The PDK used here is ASAP7 with modified .lib files: the timing, capacitance and power values were changed, while the .lef, .gds and wire RC files are unchanged. All results below are for the modified .lib, and differ from what the original PDK gives.

==> src/rtl/dma_rd_engine_if.sv <==
// Host-side DMA read channel bundle: peripheral-facing FIFO port plus memory request/response.
// The slave modport is the read engine; the master modport is the DMAC/memory side.
interface dma_rd_engine_if #(
    parameter int unsigned DATA_WIDTH = 32,
    parameter int unsigned ADDR_WIDTH = 32,
    parameter int unsigned SIZE_WIDTH = 16
);
    logic                  rd_go;
    logic [ADDR_WIDTH-1:0] rd_addr;
    logic [SIZE_WIDTH-1:0] rd_size;
    logic [DATA_WIDTH-1:0] rd_data;
    logic                  empty;
    logic                  rd_en;
    logic                  rd_done;
    logic                  mem_req_valid;
    logic                  mem_req_ready;
    logic [ADDR_WIDTH-1:0] mem_req_addr;
    logic                  mem_rsp_valid;
    logic [DATA_WIDTH-1:0] mem_rsp_data;
    logic                  err;

    modport master (
        output rd_go, rd_addr, rd_size, rd_en, mem_req_ready, mem_rsp_valid, mem_rsp_data,
        input  rd_data, empty, rd_done, mem_req_valid, mem_req_addr, err
    );

    modport slave (
        input  rd_go, rd_addr, rd_size, rd_en, mem_req_ready, mem_rsp_valid, mem_rsp_data,
        output rd_data, empty, rd_done, mem_req_valid, mem_req_addr, err
    );
endinterface

==> src/rtl/dma_rd_engine.sv <==
// DMA read engine: splits a transfer into single-word memory reads under a FIFO credit limit
// and presents in-order responses through a show-ahead FIFO with a sticky done flag.
module dma_rd_engine #(
    parameter int unsigned DATA_WIDTH = 32,
    parameter int unsigned ADDR_WIDTH = 32,
    parameter int unsigned SIZE_WIDTH = 16,
    parameter int unsigned FIFO_DEPTH = 16
) (
    input logic            clk,
    input logic            rst,
    dma_rd_engine_if.slave bus
);
    localparam int unsigned PtrW = $clog2(FIFO_DEPTH);
    localparam int unsigned CntW = PtrW + 1;
    localparam logic [ADDR_WIDTH-1:0] AddrStep = ADDR_WIDTH'(DATA_WIDTH / 8);
    localparam logic [CntW:0] DepthW = (CntW + 1)'(FIFO_DEPTH);

    typedef enum logic [1:0] {StIdle, StIssue, StDrain, StDone} state_e;

    state_e                state_q, state_d;
    logic [ADDR_WIDTH-1:0] addr_q, addr_d;
    logic                  valid_q, valid_d;
    logic [SIZE_WIDTH-1:0] size_q, size_d;
    logic [SIZE_WIDTH-1:0] req_cnt_q, req_cnt_d;
    logic [CntW-1:0]       outst_q, outst_d;
    logic [CntW-1:0]       count_q, count_d;
    logic [PtrW-1:0]       wr_ptr_q, wr_ptr_d;
    logic [PtrW-1:0]       rd_ptr_q, rd_ptr_d;
    logic                  done_q, done_d;
    logic                  err_q, err_d;
    logic [DATA_WIDTH-1:0] mem_q [FIFO_DEPTH];

    logic            req_hs;
    logic            rsp_push;
    logic            rsp_stray;
    logic            pop;
    logic            credit;
    logic [CntW:0]   inflight_d;

    always_comb begin
        req_hs    = valid_q & bus.mem_req_ready;
        rsp_push  = bus.mem_rsp_valid & (outst_q != '0);
        rsp_stray = bus.mem_rsp_valid & (outst_q == '0);
        pop       = bus.rd_en & (count_q != '0);

        outst_d  = outst_q + CntW'(req_hs) - CntW'(rsp_push);
        count_d  = count_q + CntW'(rsp_push) - CntW'(pop);
        wr_ptr_d = rsp_push ? wr_ptr_q + 1'b1 : wr_ptr_q;
        rd_ptr_d = pop ? rd_ptr_q + 1'b1 : rd_ptr_q;

        // A raised valid reserves a FIFO slot, so only raise it while a slot is free.
        inflight_d = {1'b0, outst_d} + {1'b0, count_d};
        credit     = inflight_d < DepthW;
    end

    always_comb begin
        state_d   = state_q;
        addr_d    = addr_q;
        valid_d   = valid_q;
        size_d    = size_q;
        req_cnt_d = req_cnt_q;
        done_d    = done_q;
        err_d     = err_q | rsp_stray;

        case (state_q)
            StIdle, StDone: begin
                if (state_q == StDone) begin
                    done_d = 1'b1;
                end
                if (bus.rd_go) begin
                    addr_d    = bus.rd_addr;
                    size_d    = bus.rd_size;
                    req_cnt_d = '0;
                    done_d    = 1'b0;
                    if (bus.rd_size == '0) begin
                        state_d = StDone;
                    end else begin
                        state_d = StIssue;
                        valid_d = credit;
                    end
                end
            end
            StIssue: begin
                if (req_hs) begin
                    addr_d    = addr_q + AddrStep;
                    req_cnt_d = req_cnt_q + 1'b1;
                end
                if (req_hs && (req_cnt_d == size_q)) begin
                    valid_d = 1'b0;
                    state_d = StDrain;
                end else begin
                    valid_d = (valid_q & ~req_hs) | credit;
                end
            end
            StDrain: begin
                // Look at next-state counts so done rises the cycle after the final pop.
                if ((outst_d == '0) && (count_d == '0)) begin
                    state_d = StDone;
                    done_d  = 1'b1;
                end
            end
            default: begin
                state_d = StIdle;
            end
        endcase
    end

    always_ff @(posedge clk) begin
        if (rst) begin
            state_q   <= StIdle;
            addr_q    <= '0;
            valid_q   <= 1'b0;
            size_q    <= '0;
            req_cnt_q <= '0;
            outst_q   <= '0;
            count_q   <= '0;
            wr_ptr_q  <= '0;
            rd_ptr_q  <= '0;
            done_q    <= 1'b0;
            err_q     <= 1'b0;
        end else begin
            state_q   <= state_d;
            addr_q    <= addr_d;
            valid_q   <= valid_d;
            size_q    <= size_d;
            req_cnt_q <= req_cnt_d;
            outst_q   <= outst_d;
            count_q   <= count_d;
            wr_ptr_q  <= wr_ptr_d;
            rd_ptr_q  <= rd_ptr_d;
            done_q    <= done_d;
            err_q     <= err_d;
        end
    end

    always_ff @(posedge clk) begin
        if (rsp_push) begin
            mem_q[wr_ptr_q] <= bus.mem_rsp_data;
        end
    end

    assign bus.mem_req_valid = valid_q;
    assign bus.mem_req_addr  = addr_q;
    assign bus.rd_done       = done_q;
    assign bus.err           = err_q;
    assign bus.empty         = (count_q == '0);
    // Storage is not reset, so mask the head word while empty.
    assign bus.rd_data       = (count_q == '0) ? '0 : mem_q[rd_ptr_q];
endmodule

==> src/flat_wrapper.sv <==
// flat-port wrapper written by rule: the top's interface ports become plain ports
module dma_rd_engine_flat 
#(
    parameter int unsigned DATA_WIDTH = 32,
    parameter int unsigned ADDR_WIDTH = 32,
    parameter int unsigned SIZE_WIDTH = 16,
    parameter int unsigned FIFO_DEPTH = 16
)
  (clk, rst, bus_rd_go, bus_rd_addr, bus_rd_size, bus_rd_en, bus_mem_req_ready, bus_mem_rsp_valid, bus_mem_rsp_data, bus_rd_data, bus_empty, bus_rd_done, bus_mem_req_valid, bus_mem_req_addr, bus_err);
  dma_rd_engine_if #(.DATA_WIDTH(DATA_WIDTH), .ADDR_WIDTH(ADDR_WIDTH), .SIZE_WIDTH(SIZE_WIDTH)) bus_i ();
  input logic clk;
  input logic rst;
  input wire logic [$bits(bus_i.rd_go)-1:0] bus_rd_go;
  input wire logic [$bits(bus_i.rd_addr)-1:0] bus_rd_addr;
  input wire logic [$bits(bus_i.rd_size)-1:0] bus_rd_size;
  input wire logic [$bits(bus_i.rd_en)-1:0] bus_rd_en;
  input wire logic [$bits(bus_i.mem_req_ready)-1:0] bus_mem_req_ready;
  input wire logic [$bits(bus_i.mem_rsp_valid)-1:0] bus_mem_rsp_valid;
  input wire logic [$bits(bus_i.mem_rsp_data)-1:0] bus_mem_rsp_data;
  output wire logic [$bits(bus_i.rd_data)-1:0] bus_rd_data;
  output wire logic [$bits(bus_i.empty)-1:0] bus_empty;
  output wire logic [$bits(bus_i.rd_done)-1:0] bus_rd_done;
  output wire logic [$bits(bus_i.mem_req_valid)-1:0] bus_mem_req_valid;
  output wire logic [$bits(bus_i.mem_req_addr)-1:0] bus_mem_req_addr;
  output wire logic [$bits(bus_i.err)-1:0] bus_err;
  assign bus_i.rd_go = bus_rd_go;
  assign bus_i.rd_addr = bus_rd_addr;
  assign bus_i.rd_size = bus_rd_size;
  assign bus_i.rd_en = bus_rd_en;
  assign bus_i.mem_req_ready = bus_mem_req_ready;
  assign bus_i.mem_rsp_valid = bus_mem_rsp_valid;
  assign bus_i.mem_rsp_data = bus_mem_rsp_data;
  assign bus_rd_data = bus_i.rd_data;
  assign bus_empty = bus_i.empty;
  assign bus_rd_done = bus_i.rd_done;
  assign bus_mem_req_valid = bus_i.mem_req_valid;
  assign bus_mem_req_addr = bus_i.mem_req_addr;
  assign bus_err = bus_i.err;
  dma_rd_engine #(.DATA_WIDTH(DATA_WIDTH), .ADDR_WIDTH(ADDR_WIDTH), .SIZE_WIDTH(SIZE_WIDTH), .FIFO_DEPTH(FIFO_DEPTH)) u_core (.clk(clk), .rst(rst), .bus(bus_i));
endmodule
==> config.mk <==
export PLATFORM = asap7
export DESIGN_NAME = dma_rd_engine_flat
export DESIGN_NICKNAME = d
export VERILOG_FILES = /design/src/rtl/dma_rd_engine_if.sv /design/src/rtl/dma_rd_engine.sv /design/src/flat_wrapper.sv
export SDC_FILE = /design/constraint.sdc
export NUM_CORES = 1
export LEC_CHECK = 0
export BUFFER_PORTS_ARGS = -buffer_cell BUFx4_ASAP7_75t_R
export CORE_MARGIN = 1.2
export CORE_UTILIZATION = 56
export CORNER = WC
export DETAILED_ROUTE_END_ITERATION = 12
export PLACE_DENSITY = 0.87
export SETUP_SLACK_MARGIN = 10.0
export SLEW_MARGIN = 20
export SYNTH_ARGS = -nofsm -noshare
export SYNTH_HDL_FRONTEND = slang
export SYNTH_SLANG_ARGS = --single-unit
export WC_NLDM_LIB_FILES = /design/modified/asap7sc7p5t_AO_RVT_SS_nldm_211120.lib /design/modified/asap7sc7p5t_INVBUF_RVT_SS_nldm_220122.lib /design/modified/asap7sc7p5t_OA_RVT_SS_nldm_211120.lib /design/modified/asap7sc7p5t_SIMPLE_RVT_SS_nldm_211120.lib /design/modified/asap7sc7p5t_SEQ_RVT_SS_nldm_220123.lib
==> constraint.sdc <==
# times in ps, capacitances in fF
create_clock -name clk -period 570 [get_ports clk]
set_clock_uncertainty 10 [all_clocks]
set_input_delay 28.5 -clock clk [delete_from_list [all_inputs] [get_ports clk]]
set_output_delay 28.5 -clock clk [all_outputs]
set_load 1 [all_outputs]
==> asap7_excerpts/config.mk <==
# From asap7/config.mk (excerpt)
# A value set with ?= is a default, which the design's own settings replace.
export DONT_USE_CELLS          = *x1p*_ASAP7* *xp*_ASAP7*
export DONT_USE_CELLS          += SDF* ICG*
export IO_PLACER_H             ?= M4
export IO_PLACER_V             ?= M5
export MIN_ROUTING_LAYER       ?= M2
export MIN_CLK_ROUTING_LAYER   ?= M4
export MAX_ROUTING_LAYER       ?= M7
==> asap7_excerpts/tech.lef <==
# From asap7/lef/asap7_tech_1x_201209.lef (excerpt)
LAYER M2
  TYPE ROUTING ;
  DIRECTION HORIZONTAL ;
  WIDTH 0.018 ;
  PITCH 0.045 0.036 ;
END M2
LAYER M3
  TYPE ROUTING ;
  DIRECTION VERTICAL ;
  PITCH 0.036 ;
  WIDTH 0.018 ;
END M3
LAYER M4
  TYPE ROUTING ;
  DIRECTION HORIZONTAL ;
  PITCH 0.048 ;
  WIDTH 0.024 ;
END M4
LAYER M5
  TYPE ROUTING ;
  DIRECTION VERTICAL ;
  PITCH 0.048 ;
  WIDTH 0.024 ;
END M5
LAYER M6
  TYPE ROUTING ;
  DIRECTION HORIZONTAL ;
  PITCH 0.064 ;
  WIDTH 0.032 ;
END M6
LAYER M7
  TYPE ROUTING ;
  DIRECTION VERTICAL ;
  PITCH 0.064 ;
  WIDTH 0.032 ;
  TYPE ROUTING ;
  DIRECTION VERTICAL ;
END M7
# From asap7/lef/asap7sc7p5t_28_R_1x_220121a.lef (excerpt)
SITE asap7sc7p5t
  CLASS CORE ;
  SIZE 0.054 BY 0.270 ;
END asap7sc7p5t
==> asap7_excerpts/setRC.tcl <==
# From asap7/setRC.tcl (excerpt)
# kohm/um and fF/um, for estimates until the routed wires are extracted.
set_layer_rc -layer M2 -resistance 4.62311E-02 -capacitance 1.84542E-01
set_layer_rc -layer M3 -resistance 3.63251E-02 -capacitance 1.53955E-01
set_layer_rc -layer M4 -resistance 2.03083E-02 -capacitance 1.89434E-01
set_layer_rc -layer M5 -resistance 1.93005E-02 -capacitance 1.71593E-01
set_layer_rc -layer M6 -resistance 1.18619E-02 -capacitance 1.76146E-01
set_layer_rc -layer M7 -resistance 1.25311E-02 -capacitance 1.47030E-01
set_wire_rc -signal -resistance 3.23151E-02 -capacitance 1.73323E-01
set_wire_rc -clock -resistance 5.13971E-02 -capacitance 1.44549E-01
==> asap7_excerpts/modified/cells.lib <==
/* Modified .lib (not the original ASAP7 values) */
/* An excerpt, not the whole library; the values are the modified ones that the flow read. Cells:
   for some kinds of gate, the type with the most instances after synthesis of the first run. It
   also covers part of the worst setup path after synthesis of the first run. Delay tables are given
   for some arcs of that path, cut to the rows and columns near its slews and loads. Where several
   tables fit an arc's edges, the slowest sets its delay; tables that set no delay on this path are
   left out. Further tables are examples, with their first few index points only. Units and nominal
   conditions, the same in each file, are given once. Other cells, attributes and tables are
   omitted. */
/* /design/modified/asap7sc7p5t_AO_RVT_SS_nldm_211120.lib (modified) */
library (asap7sc7p5t_AO_RVT_SS_nldm_211120) {
  delay_model : table_lookup;
  capacitive_load_unit (1,ff);
  leakage_power_unit : "1pW";
  time_unit : "1ps";
  voltage_unit : "1V";
  input_threshold_pct_fall : 50;
  input_threshold_pct_rise : 50;
  nom_voltage : 0.63;
  output_threshold_pct_fall : 50;
  output_threshold_pct_rise : 50;
  slew_lower_threshold_pct_fall : 10;
  slew_lower_threshold_pct_rise : 10;
  slew_upper_threshold_pct_fall : 90;
  slew_upper_threshold_pct_rise : 90;
  lu_table_template (delay_template_7x7_x1) {
    variable_1 : input_net_transition;
    variable_2 : total_output_net_capacitance;
  }
  power_lut_template (power_template_7x7_x1) {
    variable_1 : input_transition_time;
    variable_2 : total_output_net_capacitance;
  }
  cell (AO21x1_ASAP7_75t_R) {
    area : 0.08748;
    leakage_power () {
      value : 829.696;
    }
    pin (Y) {
      direction : output;
      function : "(A1 * A2) + (B)";
      timing () {
        related_pin : "A2";
        timing_sense : positive_unate;
        timing_type : combinational;
        cell_fall (delay_template_7x7_x1) {
          index_1 ("10, 20, 40");
          index_2 ("0.72, 1.44");
          values ( \
            "25.6395, 29.5832", \
            "28.1232, 32.0576", \
            "33.0689, 36.9512" \
          );
        }
      }
      internal_power () {
        related_pin : "B";
        when : "(!A1 * !A2)";
        rise_power (power_template_7x7_x1) {
          index_1 ("5, 10, 20");
          index_2 ("0.72, 1.44, 2.88");
          values ( \
            "0.0875214, 0.0903926, 0.0925868", \
            "0.0849862, 0.0879684, 0.09037", \
            "0.080325, 0.0829637, 0.0859515" \
          );
        }
      }
    }
    pin (A1) {
      direction : input;
      capacitance : 0.463055;
    }
    pin (A2) {
      direction : input;
      capacitance : 0.475427;
    }
    pin (B) {
      direction : input;
      capacitance : 0.476227;
    }
  }
}
/* /design/modified/asap7sc7p5t_INVBUF_RVT_SS_nldm_220122.lib (modified) */
library (asap7sc7p5t_INVBUF_RVT_SS_nldm_211120) {
  lu_table_template (delay_template_7x7_x1) {
    variable_1 : input_net_transition;
    variable_2 : total_output_net_capacitance;
  }
  cell (BUFx2_ASAP7_75t_R) {
    area : 0.0729;
    leakage_power () {
      value : 697.783;
    }
    pin (Y) {
      direction : output;
      function : "A";
      timing () {
        related_pin : "A";
        timing_sense : positive_unate;
        timing_type : combinational;
        cell_fall (delay_template_7x7_x1) {
          index_1 ("20, 40, 80");
          index_2 ("2.88, 5.76, 11.52");
          values ( \
            "27.077, 32.7652, 43.2066", \
            "32.1448, 37.8103, 48.1434", \
            "40.3567, 46.2403, 56.7384" \
          );
        }
      }
    }
    pin (A) {
      direction : input;
      capacitance : 0.52676;
    }
  }
  cell (INVx1_ASAP7_75t_R) {
    area : 0.04374;
    leakage_power () {
      value : 261.648;
    }
    pin (Y) {
      direction : output;
      function : "!A";
      timing () {
        related_pin : "A";
        timing_sense : negative_unate;
        timing_type : combinational;
        cell_rise (delay_template_7x7_x1) {
          index_1 ("10, 20, 40");
          index_2 ("1.44, 2.88");
          values ( \
            "17.9034, 28.0033", \
            "21.8314, 31.954", \
            "29.2406, 40.2273" \
          );
        }
      }
    }
    pin (A) {
      direction : input;
      capacitance : 0.706095;
    }
  }
}
/* /design/modified/asap7sc7p5t_OA_RVT_SS_nldm_211120.lib (modified) */
library (asap7sc7p5t_OA_RVT_SS_nldm_211120) {
  lu_table_template (delay_template_7x7_x1) {
    variable_1 : input_net_transition;
    variable_2 : total_output_net_capacitance;
  }
  cell (OA211x2_ASAP7_75t_R) {
    area : 0.11664;
    leakage_power () {
      value : 1257.04;
    }
    pin (Y) {
      direction : output;
      function : "(A1 * B * C) + (A2 * B * C)";
    }
    pin (A1) {
      direction : input;
      capacitance : 0.524921;
    }
    pin (A2) {
      direction : input;
      capacitance : 0.558427;
    }
    pin (B) {
      direction : input;
      capacitance : 0.423333;
    }
    pin (C) {
      direction : input;
      capacitance : 0.435181;
    }
  }
  cell (OAI21x1_ASAP7_75t_R) {
    area : 0.11664;
    pin (Y) {
      direction : output;
      function : "(!A1 * !A2) + (!B)";
      timing () {
        related_pin : "A2";
        timing_sense : negative_unate;
        timing_type : combinational;
        cell_rise (delay_template_7x7_x1) {
          index_1 ("5, 10, 20");
          index_2 ("0.72, 1.44");
          values ( \
            "15.4681, 20.2265", \
            "16.8645, 21.6255", \
            "19.4804, 24.2648" \
          );
        }
      }
    }
    pin (A1) {
      direction : input;
      capacitance : 1.19276;
    }
    pin (A2) {
      direction : input;
      capacitance : 1.01427;
    }
    pin (B) {
      direction : input;
      capacitance : 1.35437;
    }
  }
}
/* /design/modified/asap7sc7p5t_SIMPLE_RVT_SS_nldm_211120.lib (modified) */
library (asap7sc7p5t_SIMPLE_RVT_SS_nldm_211120) {
  lu_table_template (delay_template_7x7_x1) {
    variable_1 : input_net_transition;
    variable_2 : total_output_net_capacitance;
  }
  power_lut_template (power_template_7x7_x1) {
    variable_1 : input_transition_time;
    variable_2 : total_output_net_capacitance;
  }
  cell (AND3x1_ASAP7_75t_R) {
    area : 0.08748;
    leakage_power () {
      value : 542.808;
    }
    pin (Y) {
      direction : output;
      function : "(A * B * C)";
      timing () {
        related_pin : "A";
        timing_sense : positive_unate;
        timing_type : combinational;
        cell_rise (delay_template_7x7_x1) {
          index_1 ("5, 10");
          index_2 ("0.72, 1.44");
          values ( \
            "25.5668, 30.2177", \
            "26.5318, 31.1554" \
          );
        }
      }
    }
    pin (A) {
      direction : input;
      capacitance : 0.598048;
    }
    pin (B) {
      direction : input;
      capacitance : 0.557135;
    }
    pin (C) {
      direction : input;
      capacitance : 0.556274;
    }
  }
  cell (FAx1_ASAP7_75t_R) {
    area : 0.20412;
    pin (CON) {
      direction : output;
      function : "(!A * !B) + (!A * !CI) + (!B * !CI)";
      timing () {
        related_pin : "CI";
        timing_sense : negative_unate;
        timing_type : combinational;
        when : "(!A * B)";
        cell_rise (delay_template_7x7_x1) {
          index_1 ("10, 20, 40, 80");
          index_2 ("1.44, 2.88, 5.76");
          values ( \
            "31.0614, 45.9118, 75.4688", \
            "33.2293, 48.1542, 77.6776", \
            "38.0324, 53.109, 82.5232", \
            "48.1138, 63.0297, 92.724" \
          );
        }
      }
    }
    pin (SN) {
      direction : output;
      function : "(A * B * !CI) + (A * !B * CI) + (!A * B * CI) + (!A * !B * !CI)";
    }
    pin (A) {
      direction : input;
      capacitance : 1.76549;
    }
    pin (B) {
      direction : input;
      capacitance : 1.93176;
    }
    pin (CI) {
      direction : input;
      capacitance : 1.46591;
    }
  }
  cell (MAJx2_ASAP7_75t_R) {
    area : 0.13122;
    leakage_power () {
      value : 914.821;
    }
    pin (Y) {
      direction : output;
      function : "(A * B) + (A * C) + (B * C)";
    }
    pin (A) {
      direction : input;
      capacitance : 0.583674;
    }
    pin (B) {
      direction : input;
      capacitance : 1.09854;
    }
    pin (C) {
      direction : input;
      capacitance : 0.926752;
    }
  }
  cell (NAND2x1_ASAP7_75t_R) {
    area : 0.08748;
    leakage_power () {
      value : 683.333;
    }
    pin (Y) {
      direction : output;
      function : "(!A) + (!B)";
      timing () {
        related_pin : "A";
        timing_sense : negative_unate;
        timing_type : combinational;
        cell_fall (delay_template_7x7_x1) {
          index_1 ("20, 40, 80");
          index_2 ("2.88, 5.76");
          values ( \
            "29.6529, 44.9607", \
            "35.9483, 51.546", \
            "45.5941, 63.6548" \
          );
        }
      }
    }
    pin (A) {
      direction : input;
      capacitance : 0.934148;
    }
    pin (B) {
      direction : input;
      capacitance : 0.933688;
    }
  }
  cell (NOR2x1_ASAP7_75t_R) {
    area : 0.08748;
    leakage_power () {
      value : 757.417;
    }
    pin (Y) {
      direction : output;
      function : "(!A * !B)";
      timing () {
        related_pin : "A";
        timing_sense : negative_unate;
        timing_type : combinational;
        cell_rise (delay_template_7x7_x1) {
          index_1 ("40, 80");
          index_2 ("0.72, 1.44");
          values ( \
            "21.1809, 26.5131", \
            "25.5134, 32.2794" \
          );
        }
      }
      internal_power () {
        related_pin : "B";
        rise_power (power_template_7x7_x1) {
          index_1 ("5, 10");
          index_2 ("0.72, 1.44, 2.88");
          values ( \
            "0.223829, 0.227086, 0.228875", \
            "0.217828, 0.221735, 0.225004" \
          );
        }
      }
    }
    pin (A) {
      direction : input;
      capacitance : 1.13765;
    }
    pin (B) {
      direction : input;
      capacitance : 1.15634;
    }
  }
  cell (OR3x1_ASAP7_75t_R) {
    area : 0.08748;
    leakage_power () {
      value : 853.235;
    }
    pin (Y) {
      direction : output;
      function : "(A) + (B) + (C)";
    }
    pin (A) {
      direction : input;
      capacitance : 0.631556;
    }
    pin (B) {
      direction : input;
      capacitance : 0.587538;
    }
    pin (C) {
      direction : input;
      capacitance : 0.588138;
    }
  }
  cell (OR5x1_ASAP7_75t_R) {
    area : 0.11664;
    pin (Y) {
      direction : output;
      function : "(A) + (B) + (C) + (D) + (E)";
      timing () {
        related_pin : "D";
        timing_sense : positive_unate;
        timing_type : combinational;
        cell_fall (delay_template_7x7_x1) {
          index_1 ("10, 20, 40");
          index_2 ("0.72, 1.44");
          values ( \
            "58.6564, 64.5384", \
            "60.2758, 66.1565", \
            "63.0079, 68.8839" \
          );
        }
      }
    }
    pin (A) {
      direction : input;
      capacitance : 0.555517;
    }
    pin (B) {
      direction : input;
      capacitance : 0.49995;
    }
    pin (C) {
      direction : input;
      capacitance : 0.498173;
    }
    pin (D) {
      direction : input;
      capacitance : 0.499645;
    }
    pin (E) {
      direction : input;
      capacitance : 0.54242;
    }
  }
  cell (XNOR2x2_ASAP7_75t_R) {
    area : 0.16038;
    leakage_power () {
      value : 2099.17;
    }
    pin (Y) {
      direction : output;
      function : "(A * B) + (!A * !B)";
      timing () {
        related_pin : "B";
        timing_sense : negative_unate;
        timing_type : combinational;
        when : "!A";
        cell_fall (delay_template_7x7_x1) {
          index_1 ("40, 80");
          index_2 ("1.44, 2.88");
          values ( \
            "69.3429, 75.679", \
            "78.0751, 84.3746" \
          );
        }
      }
    }
    pin (A) {
      direction : input;
      capacitance : 0.80295;
    }
    pin (B) {
      direction : input;
      capacitance : 0.764324;
    }
  }
}
/* /design/modified/asap7sc7p5t_SEQ_RVT_SS_nldm_220123.lib (modified) */
library (asap7sc7p5t_SEQ_RVT_SS_nldm_220123) {
  lu_table_template (delay_template_7x7) {
    variable_1 : input_net_transition;
    variable_2 : total_output_net_capacitance;
  }
  power_lut_template (passive_power_template_7x1) {
    variable_1 : input_transition_time;
  }
  cell (DFFHQNx1_ASAP7_75t_R) {
    area : 0.2916;
    leakage_power () {
      value : 1385.23;
    }
    pin (QN) {
      direction : output;
      function : "IQN";
      timing () {
        related_pin : "CLK";
        timing_sense : non_unate;
        timing_type : rising_edge;
        cell_fall (delay_template_7x7) {
          index_1 ("5, 10, 20");
          index_2 ("0.72, 1.44, 2.88");
          values ( \
            "53.7758, 60.2562, 70.4569", \
            "55.1898, 61.6669, 71.8779", \
            "58.0125, 64.4895, 74.6931" \
          );
        }
      }
    }
    pin (CLK) {
      direction : input;
      capacitance : 0.558298;
      internal_power () {
        when : "(!D * !QN)";
        fall_power (passive_power_template_7x1) {
          index_1 ("5, 10, 20");
          values ( \
            "0.424224, 0.422247, 0.418396" \
          );
        }
      }
    }
    pin (D) {
      direction : input;
      capacitance : 0.655908;
    }
    ff (IQN,IQNN) {
      clocked_on : "CLK";
      next_state : "!D";
    }
  }
}
# results with the modified .lib
# == Word-level counts from Yosys, hierarchy flattened ==
# Memories as Yosys holds them, arrays and structs flattened. A register that Yosys moved wholly into a read port is not among the register bits.
# Cells that the tools add are included.
# word_totals
in_bits,86
ff_bits,87
n_memories,1
ramBits,512
out_inout_bits,68
elab_cells,84
# op_classes
reduce_logical,19
order_cmp,1
n_eq_ne,10
add_sub_neg,9
bitwise,8
muxes,25
# memory_table
memory,depth,width,rd,rd_ports_with_merged_regs,write_ports,line_no,source
u_core.mem_q,16,32,1,1,1,dma_rd_engine.sv:31,logic [DATA_WIDTH-1:0] mem_q [FIFO_DEPTH];
# ops
cell,n
two-way mux 32 bit,3
case mux 32 bit (2 select lines),1
two-way mux 16 bit,3
"adder 32 x 3 -> 32 bit, second input constant",1
case mux 16 bit (2 select lines),1
zero test 5 bit,4
"adder 16 x 1 -> 16 bit, second input constant",1
equality test 16 bit,1
zero test 16 bit,1
AND reduction 3 bit,4
adder 5 x 1 -> 5 bit,2
nonzero test 5 bit,2
subtractor 5 x 1 -> 5 bit,2
"adder 4 x 1 -> 4 bit, second input constant",2
two-way mux 1 bit,8
two-way mux 2 bit,4
two-way mux 4 bit,2
adder 5 x 5 -> 6 bit,1
"less-than comparator 6 x 5 -> 1 bit, second input constant",1
"inequality test 2 x 1 -> 1 bit, second input constant",3
case mux 2 bit (3 select lines),1
bitwise AND 1 bit,5
"equality test 2 bit, second input constant",2
"inequality test 2 bit, second input constant",2
other kinds (10),15

# == Logic depth before layout (Yosys ltp) ==
# Gate-level depths: netlist of the first run.
# logic_depth
depth_word,9
ltp_mapped,14
depth_no_buf,13

# == Worst setup path after synthesis of the first run ==
# No wires, ideal clock.
# synth_timing
path_type,reg-to-reg
startpoint,"register u_core.valid_q, in the netlist u_core.bus.mem_req_valid"
endpoint,register u_core.state_q[0]
required_time_ps,536.7
setup_time_ps,23.3
path_buffers,1
period_less_slack_ps,597.8
t_arrival_ps,564.4
setup_slack_ps,-27.8
stages_incl_launch_ff,14
cell_sequence,DFFHQNx1 -> BUFx2 -> INVx1 -> NAND2x1 -> NOR2x1 -> INVx1 -> FAx1 -> XNOR2x2 -> XNOR2x2 -> NAND2x1 -> OR5x1 -> OR4x1 -> AO21x1 -> OAI21x1
# synth_between
elab_chain_len,7
elab_cells_between_ends,12
classes_between,add/sub: 2; eq/ne: 3; mux: 2; bitwise: 1; reduce/logical: 4
# synth_lines
element,line_no,source
from (decl),dma_rd_engine.sv:22,"logic valid_q, valid_d;"
from (signal assigned),dma_rd_engine.sv:124,valid_q <= valid_d;
bitwise AND 1 bit *,dma_rd_engine.sv:41,req_hs = valid_q & bus.mem_req_ready;
adder 5 x 1 -> 5 bit or two-way mux 16 bit (tied branches),"dma_rd_engine.sv:46, dma_rd_engine.sv:84",
subtractor 5 x 1 -> 5 bit or two-way mux 16 bit (tied branches),"dma_rd_engine.sv:46, dma_rd_engine.sv:65",
zero test 5 bit or equality test 16 bit (tied branches),"dma_rd_engine.sv:97, dma_rd_engine.sv:88",
logical AND 1 bit (on tied branches),"dma_rd_engine.sv:97, dma_rd_engine.sv:88",
inequality test 2 x 1 -> 1 bit (no line),--,
AND reduction 3 bit (no line) *,--,
to (signal assigned),dma_rd_engine.sv:110,state_q <= StIdle;
to (signal assigned),dma_rd_engine.sv:122,state_q <= state_d;
to (decl),dma_rd_engine.sv:20,"state_e state_q, state_d;"
# Every way passes the cells marked *; elsewhere a longest branch is shown, timed or not. The select of a mux whose other input is x is not followed.
# A chain may end at the register's enable or synchronous reset.

# == Worst setup path after layout of the first run ==
# layout_timing
startpoint,register u_core.outst_q[0]
endpoint,register u_core.state_q[0]
# layout_between
elab_chain_len,8
elab_cells_between_ends,11
classes_between,add/sub: 4; eq/ne: 1; bitwise: 1; reduce/logical: 5
# layout_lines
element,line_no,source
from (decl),dma_rd_engine.sv:25,"logic [CntW-1:0] outst_q, outst_d;"
from (signal assigned),dma_rd_engine.sv:127,outst_q <= outst_d;
nonzero test 5 bit,dma_rd_engine.sv:42,rsp_push = bus.mem_rsp_valid & (outst_q != '0);
bitwise AND 1 bit,dma_rd_engine.sv:42,
adder 5 x 1 -> 5 bit,dma_rd_engine.sv:47,count_d = count_q + CntW'(rsp_push) - CntW'(pop);
subtractor 5 x 1 -> 5 bit,dma_rd_engine.sv:47,
zero test 5 bit,dma_rd_engine.sv:97,if ((outst_d == '0) && (count_d == '0)) begin
logical AND 1 bit *,dma_rd_engine.sv:97,
inequality test 2 x 1 -> 1 bit (no line) *,--,
AND reduction 3 bit (no line) *,--,
# Every way passes the cells marked *; elsewhere a longest branch is shown, timed or not.

# == The excerpt's cells in the synthesized netlist of the first run ==
# synth_cell_usage
cell_type,n,area_um2
DFFHQNx1,603,175.835
AO21x1,568,49.689
NOR2x1,542,47.414
INVx1,348,15.222
NAND2x1,305,26.681
BUFx2,287,20.922
OA211x2,285,33.242
OR3x1,173,15.134
AND3x1,92,8.048
XNOR2x2,40,6.415
OR5x1,15,1.750
OAI21x1,14,1.633
MAJx2,4,0.525
FAx1,2,0.408
other types (16),179,19.537
total,3457,422.456

# == Cell delays on the worst setup path before layout of the first run ==
# No wires, ideal clock.
# synth_path_start
path_type,reg-to-reg
launch_clk_at_ps,0.0
# synth_arcs
cell_type,pins,edges,input_transition_ps,load_fF,arc_delay_ps
DFFHQNx1,CLK to QN,rise to fall,0.0,0.53,50.6
BUFx2,A to Y,fall to fall,21.9,6.24,34.1
INVx1,A to Y,fall to rise,27.2,2.54,32.5
NAND2x1,A to Y,rise to fall,45.9,4.16,44.5
NOR2x1,A to Y,fall to rise,55.6,1.17,26.5
INVx1,A to Y,rise to fall,29.0,1.47,22.0
FAx1,CI to CON,fall to rise,23.5,2.06,40.5
XNOR2x2,B to Y,rise to fall,73.6,0.69,73.4
XNOR2x2,B to Y,fall to rise,17.6,3.71,61.1
NAND2x1,B to Y,rise to fall,40.2,0.50,19.5
OR5x1,D to Y,fall to fall,21.0,1.19,64.3
OR4x1,D to Y,fall to fall,26.7,0.48,48.7
AO21x1,A2 to Y,fall to fall,16.4,1.01,28.8
OAI21x1,A2 to Y,fall to rise,15.6,0.66,17.9
# synth_path_end
t_arrival_ps,564.4
required_time_ps,536.7
setup_slack_ps,-27.8

# results with the modified .lib
==> impl_metrics.py, run 1 <==
metrics = {
    "status": {
        "status": "complete, but fails checks",
        "violations": "negative setup slack",
    },
    "route": {
        "wirelength_um": 8740,
        "routedLengthm2_um": 3140,
        "vias": 29715,
        "m4_length_um": 1290,
        "drc": 0,
        "drt_iter0_markers": 906,
        "drt_pass1_iterations": 6,
        "via_per_inst": 7.67,
        "routedWlPerCell_um": 2.26,
        "wl_m3_um": 4150,
        "ant_nets": 0,
    },
    "pwr": {
        "power.density_nw_per_um2": 7850,
        "ir_drop_mv": 4.31,
        "p_leak_nw": 2580,
    },
    "floorplan": {
        "die_h_um": 29.9,
        "core-area_um2": 747,
        "dieArea_um2": 892,
        "start_util_pct": 56.6,
        "io_pins": 154,
        "die-width_um": 29.9,
        "rows": 101,
    },
    "placed_design": {
        "dpl_worst_slack_ps": -3.83,
        "placed_cells": 3676,
        "hpwl_um": 5040,
        "gp_congestion": 0.563,
        "port_buffers": 153,
    },
    "critical_path": {
        "crit_start": "u_core.outst_q[0]",
        "setup.worst_path.start_class": "register",
        "cpPeakStageDelay_ps": 75,
        "path_cells": "NAND2x1, OA21x2, NOR2x1, INVx2, FAx1, XNOR2x2, XNOR2x2, NAND2x1, OR5x1, OR4x1, AO21x1, OAI21x1",
        "r2r-start": "u_core.outst_q[0]",
        "cp.required_ps": 634,
        "critPathSlowestCell": "XNOR2x2",
        "rr_worst_depth": 12,
        "path_max_fanout": 3,
        "endpoint_kind": "register",
        "endpoint": "u_core.state_q[0]",
        "critPathKind": "register to register",
        "r2r-end": "u_core.state_q[0]",
        "cp_data_arrival_time_ps": 639,
        "r2r_slack_ps": -5,
    },
    "logic_synthesis": {
        "synth_fp_nets": 3545,
        "ys_warn_count": 1,
        "ys_seq_area_share_pct": 41.6,
        "async_reset_ff_share_pct": 0,
        "synthAdderAreaFrac_pct": 0.221,
        "post-synth-top-area-fraction_pct": 41.6,
        "synth.distinct_cells": 30,
        "synth_comb_area_leader": "simple AND/OR/NAND/NOR gates",
        "synth_common_cells": "603 x DFFHQNx1, 568 x AO21x1, 542 x NOR2x1, 348 x INVx1, 305 x NAND2x1",
        "ys_seq_elements": 603,
        "syn_inst": 3457,
        "synth-xor-area-share_pct": 1.71,
        "synth_ff_type": "DFFHQNx1",
        "synth_most_common_cell": "DFFHQNx1",
        "synth_simple_gate_area_share_pct": 25.0,
        "synth-compound-area-share_pct": 22.9,
        "avgSynthCellArea_um2": 0.122,
        "syn_area_um2": 422,
        "yosysTopAreaCell": "DFFHQNx1",
        "ys_top_cells_by_area": "DFFHQNx1 42%, AO21x1 12%, NOR2x1 11%",
    },
    "grt": {
        "grt_pass1_vias": 26133,
        "gr-usage-all-layers_pct": 11.5,
        "grt_max_degree": 66,
        "grt_pass1_wl_um": 13500,
        "grt_overflow": 0,
    },
    "timing": {
        "max_clock_freq_mhz": 1740,
        "slew-limit-headroom_pct": 28.4,
        "fin_ws_ps": -4.96,
        "worstMarginPinSlew_ps": 229,
        "period_share_pct": 101,
        "min_period_ps": 575,
        "finalSetupTns_ps": -9.20,
        "hold_viol_final": 0,
        "finalSetupViolations": 3,
        "grt_setup_unrepaired": "true",
        "slew_viol_final": 0,
    },
    "job": {
        "max_cap_viol_count": 0,
    },
    "clock_tree": {
        "cts_sinks": 603,
        "clock-root-buffer": "BUFx8",
        "h-tree-depth": 2,
        "cts_buffers": 36,
        "clk_pin_slew_worst_paths_ps": 19,
        "cts_buffer_depth": 3,
        "insertion_delay_ps": 93,
        "cts_tree": "built",
    },
    "cells_and_area": {
        "syn_to_final_growth_pct": 8.44,
        "drive_gt1_share_pct": 24.5,
        "layout.nets": 3683,
        "layout.cells.non_filler": 3872,
        "diodes": 0,
    },
    "worst_hold_path": {
        "hold_class": "input pin to register",
    },
}
-- layout by cell type, fill, tap and decap left out, drive strengths merged, types with 58 or more instances in the layout --
cell    instances
AND3           92
AO21          568
BUF           440
DFFHQN        603
INV           357
NAND2         306
NOR2          542
OA21           58
OA211         285
OR3           173
-- registers in the layout, indices dropped and copies added (netlist names), named ones only --
signal                    count
u_core.wr_ptr_q               4
u_core.rd_ptr_q               4
u_core.count_q                5
u_core.outst_q                5
u_core.bus.mem_req_addr      32
u_core.state_q                2
u_core.req_cnt_q             16
u_core.bus.mem_req_valid      1
u_core.mem_q                512
u_core.bus.rd_done            1
u_core.size_q                16
u_core.bus.err                1
-- logic make-up after synthesis --
logic type	Yosys count
compound gates	973
xor+xnor	45
flops	603
buf+inv	635
fa+ha+maj	6
simple gates	1195
-- metrics by stage --
step	cell area, µm²	hold WS [ps]	utilization [%]	power [mW]
after global placement	434	70.1	58.1	2.81
after detailed placement	434	70.4	58.1	2.82
after CTS	458	0.508	61.3	3.59
after global routing	458	0.727	61.4	3.70
final	458	5.76	61.4	3.60
after floorplan	423	31.0	-	2.56
-- power breakdown --
part | switching [mW] | internal, mW
Clock | 0.392 | 0.375
Sequential | 0.169 | 1.26
Combinational | 0.640 | 0.761
-- cell type report --
| cell class | count | area, µm² |
|---|---|---|
| Sequential cell | 603 | 176 |
| Fill cell | 3609 | 288 |
| Clock inverter | 9 | 0.671 |
| Clock buffer | 53 | 13.7 |
| Multi-Input combinational cell | 2219 | 211 |
| Inverter | 348 | 15.4 |
| Tap cell | 253 | 7.38 |
| Timing Repair Buffer | 387 | 34.5 |
-- routing by layer --
metal	vias to the layer above	part of all wire, %	GRT usage [%]
M7	-	0	0
M1	11717	-	-
M5	0	1.8	1.52
M4	160	15	3.07
M2	15822	36	28.1
M6	0	0	0
M3	2016	47	23.2
-- worst max-delay path, delay by kind of cell (launching register included) --
family | cells | cell delay (ps)
AOI/OAI and AO/OA | 3 | 96
buffers and inverters | 1 | 19
xor gates and xnor gates | 2 | 129
DFF | 1 | 69
adders and majority gates | 1 | 46
and+or+nand+nor | 5 | 186
-- worst min path at each step --
stage	from	end	cells past startpoint
after floorplan	bus_mem_rsp_data[23]	u_core.mem_q[1][23]	1
after global placement	bus_mem_rsp_data[27]	u_core.mem_q[14][27]	2
after detailed placement	bus_mem_rsp_data[27]	u_core.mem_q[14][27]	2
after CTS	bus_rd_size[7]	u_core.size_q[7]	3
after global routing	bus_rd_size[7]	u_core.size_q[7]	3
final	bus_rd_addr[30]	u_core.bus.mem_req_addr[30]	5
-- repair_timing --
action / CTS / global route
pin swaps: 8 / 6
hold endpoints to repair: 568 / 0
resized for setup: 1 / 5
hold buffers: 123 / 0
setup buffers: 5 / 6
setup endpoints to repair: 17 / 22
(Power assumes the default switching activity.)
==> inputs of run 2 (changes only) <==
Settings changed: ABC_AREA from default to 1.
# results with the modified .lib
==> run 2 against run 1 <==
Net effect: the run still ends with negative setup slack unresolved; via count up 0.29%; critical path depth up 4; cell area down 1.3%; flip-flop and latch count unchanged; utilization up 0.44 points; final cell count down 3.5%; power down 5.5%; non-clock buffer count up 12; sequential share of layout area up 0.49 points; setup slack better by 3.2 ps; worst hold slack worse by 0.64 ps.
==> impl_metrics.py, run 2 <==
metrics = {
    "cells_and_area": {
        "layout.nets": 3545,
        "top_register": "u_core.mem_q",
        "diodes": 0,
        "final_common_cell": "AO21x1",
        "largest_reg_flops": 512,
        "design_area_um2": 452,
        "mostFrequentLayoutCells": "1247 x AO21x1, 599 x DFFHQNx1, 556 x NOR2x1",
        "layout.cells.non_filler": 3736,
        "syn_to_final_growth_pct": 9.56,
        "drive_gt1_share_pct": 19.7,
        "utilization_pct": 61.8,
        "fillers": 3376,
    },
    "timing": {
        "max_clock_freq_mhz": 1750,
        "min_period_ps": 572,
        "period_share_pct": 100,
        "hold_ws_ps": 5.11,
        "slew-limit-headroom_pct": 30.0,
        "worstMarginPinSlew_ps": 224,
        "fin_ws_ps": -1.72,
        "hold_viol_final": 0,
        "finalSetupViolations": 1,
        "grt_setup_unrepaired": "true",
        "slew_viol_final": 0,
    },
    "critical_path": {
        "setup.worst_path.start_class": "register",
        "cp.required_ps": 639,
        "path_max_fanout": 3,
        "endpoint_kind": "register",
        "cp_data_arrival_time_ps": 640,
        "critPathKind": "register to register",
    },
    "logic_synthesis": {
        "ys_seq_area_share_pct": 42.6,
        "syn_inst": 3304,
        "yosysTopAreaCell": "DFFHQNx1",
        "avgSynthCellArea_um2": 0.125,
        "synth_common_cells": "1247 x AO21x1, 603 x DFFHQNx1, 556 x NOR2x1, 284 x BUFx2, 120 x INVx1",
        "async_reset_ff_share_pct": 0,
        "synth_most_common_cell": "AO21x1",
        "synth.distinct_cells": 38,
        "syn_area_um2": 413,
        "ys_warn_count": 1,
        "synth_fp_nets": 3392,
        "synth_ff_type": "DFFHQNx1",
        "post-synth-top-area-fraction_pct": 42.6,
        "ys_seq_elements": 603,
        "ys_top_cells_by_area": "DFFHQNx1 43%, AO21x1 26%, NOR2x1 12%",
    },
    "grt": {
        "grt_max_degree": 185,
        "grt_pass1_wl_um": 13900,
        "grt_pass1_vias": 27011,
        "grt_overflow": 0,
        "gr-usage-all-layers_pct": 12.0,
    },
    "pwr": {
        "p_sw_mw": 1.10,
        "switching_share_pct": 32.4,
        "power_frac_seq_pct": 39.0,
        "pwr-share-clk_pct": 22.9,
        "internal-power_mw": 2.29,
        "p_comb_share_pct": 38.1,
        "power.density_nw_per_um2": 7510,
        "p_total_mw": 3.40,
        "p_leak_nw": 2730,
        "ir_drop_mv": 4.93,
    },
    "route": {
        "wl_m3_um": 4370,
        "m4_length_um": 1300,
        "drt_pass1_iterations": 4,
        "ant_nets": 0,
        "wirelength_um": 8960,
        "drt_iter0_markers": 824,
        "routedLengthm2_um": 3110,
        "vias": 29801,
        "drc": 0,
        "via_per_inst": 7.98,
        "routedWlPerCell_um": 2.40,
    },
    "floorplan": {
        "dieArea_um2": 873,
        "core-area_um2": 732,
        "start_util_pct": 56.4,
        "rows": 100,
        "die-width_um": 29.6,
        "io_pins": 154,
        "die_h_um": 29.6,
    },
    "clock_tree": {
        "h-tree-depth": 2,
        "cts_tree": "built",
        "insertion_delay_ps": 99,
        "cts_buffers": 36,
        "cts_sinks": 603,
        "clk_pin_slew_worst_paths_ps": 24,
        "cts_buffer_depth": 3,
        "clock-root-buffer": "BUFx8",
    },
    "placed_design": {
        "place_area_um2": 423,
        "gp_congestion": 0.560,
        "placed_cells": 3495,
        "port_buffers": 153,
        "hpwl_um": 4910,
    },
    "job": {
        "max_cap_viol_count": 0,
    },
    "status": {
        "violations": "negative setup slack",
        "status": "complete, but fails checks",
    },
    "worst_hold_path": {
        "hold_class": "input pin to register",
    },
}
run 2: kinds of logic (layout without fill, tap and decap cells):
logic type	Yosys count	count (layout)	synth area share, %
AOI/OAI and AO/OA	1485	1485	33.2
and+or+nand+nor	783	783	17.0
xor gates and xnor gates	19	19	0.742
adders and majority gates	2	2	0.0989
buffers and inverters	412	593	6.41
DFF	603	603	42.6
run 2: per-layer routing:
layer / global-route usage [%] / part of all wire [%] / vias to the layer above
M1: - / - / 11511
M2: 28.8 / 35 / 15904
M3: 24.7 / 49 / 2191
M4: 2.79 / 14 / 191
M5: 1.89 / 2.1 / 4
M6: 0 / 0.011 / 0
M7: 0 / 0 / -
run 2: path summary, 6_finish.rpt:
path	to	start	depth (start not counted)	slack [ps]
max	u_core.state_q[0]	u_core.outst_q[3]	16	-2
min	u_core.bus.mem_req_addr[9]	bus_rd_addr[9]	4	5
max reg2reg	u_core.state_q[0]	u_core.outst_q[3]	16	-2
min reg2reg	u_core.size_q[0]	u_core.size_q[0]	1	53
run 2: final cells by class:
| cell class | count | area (µm²) | share of cell area, % |
|---|---|---|---|
| clock buffers | 57 | 13.9 | 3.07 |
| clock inverters | 9 | 1.37 | 0.303 |
| inverters | 128 | 5.98 | 1.32 |
| multi-input cells | 2289 | 211 | 46.6 |
| flip-flops and latches | 603 | 176 | 38.9 |
| well taps | 251 | 7.32 | 1.62 |
| repair buffers | 399 | 37.3 | 8.24 |
run 2: power groups by stage:
| stage | sequential, mW | clock, mW | combinational [mW] |
|---|---|---|---|
| finish | 1.32 | 0.779 | 1.30 |
| global route | 1.33 | 0.804 | 1.35 |
| CTS | 1.32 | 0.776 | 1.26 |
| detailed placement | 1.35 | 0 | 1.23 |
| global placement | 1.35 | 0 | 1.22 |
| floorplan | 1.34 | 0 | 1.01 |
run 2: what timing repair did:
item	4_1_cts	5_1_grt
cloned	0	4
setup buffers	4	4
endpoints found under the setup margin	3	14
endpoints found under the hold margin	567	0
resized for setup	1	2
hold buffers	160	0
pin swaps	5	5
run 2: worst max-delay path, stage by stage, from the launching register on:
cell      delay (ps)
DFFHQNx1          62
AND3x2            39
AOI21x1           26
NAND2x1           41
AND3x4            39
INVx3             12
FAx1              32
INVx1             23
OR4x1             45
OA21x2            29
XOR2x2            50
NOR2x1            20
AND3x1            33
AOI21x1           18
AO21x1            31
OR2x2             29
AOI21x1           15
run 2: per-stage QoR:
| step | worst slack, ps | setup TNS (ps) |
|---|---|---|
| floorplan | -53.0 | -161 |
| global placement | 2.19 | 0 |
| detailed placement | -4.93 | -5.15 |
| CTS | -0.105 | -0.105 |
| global route | -21.0 | -66.0 |
| finish | -1.72 | -1.72 |
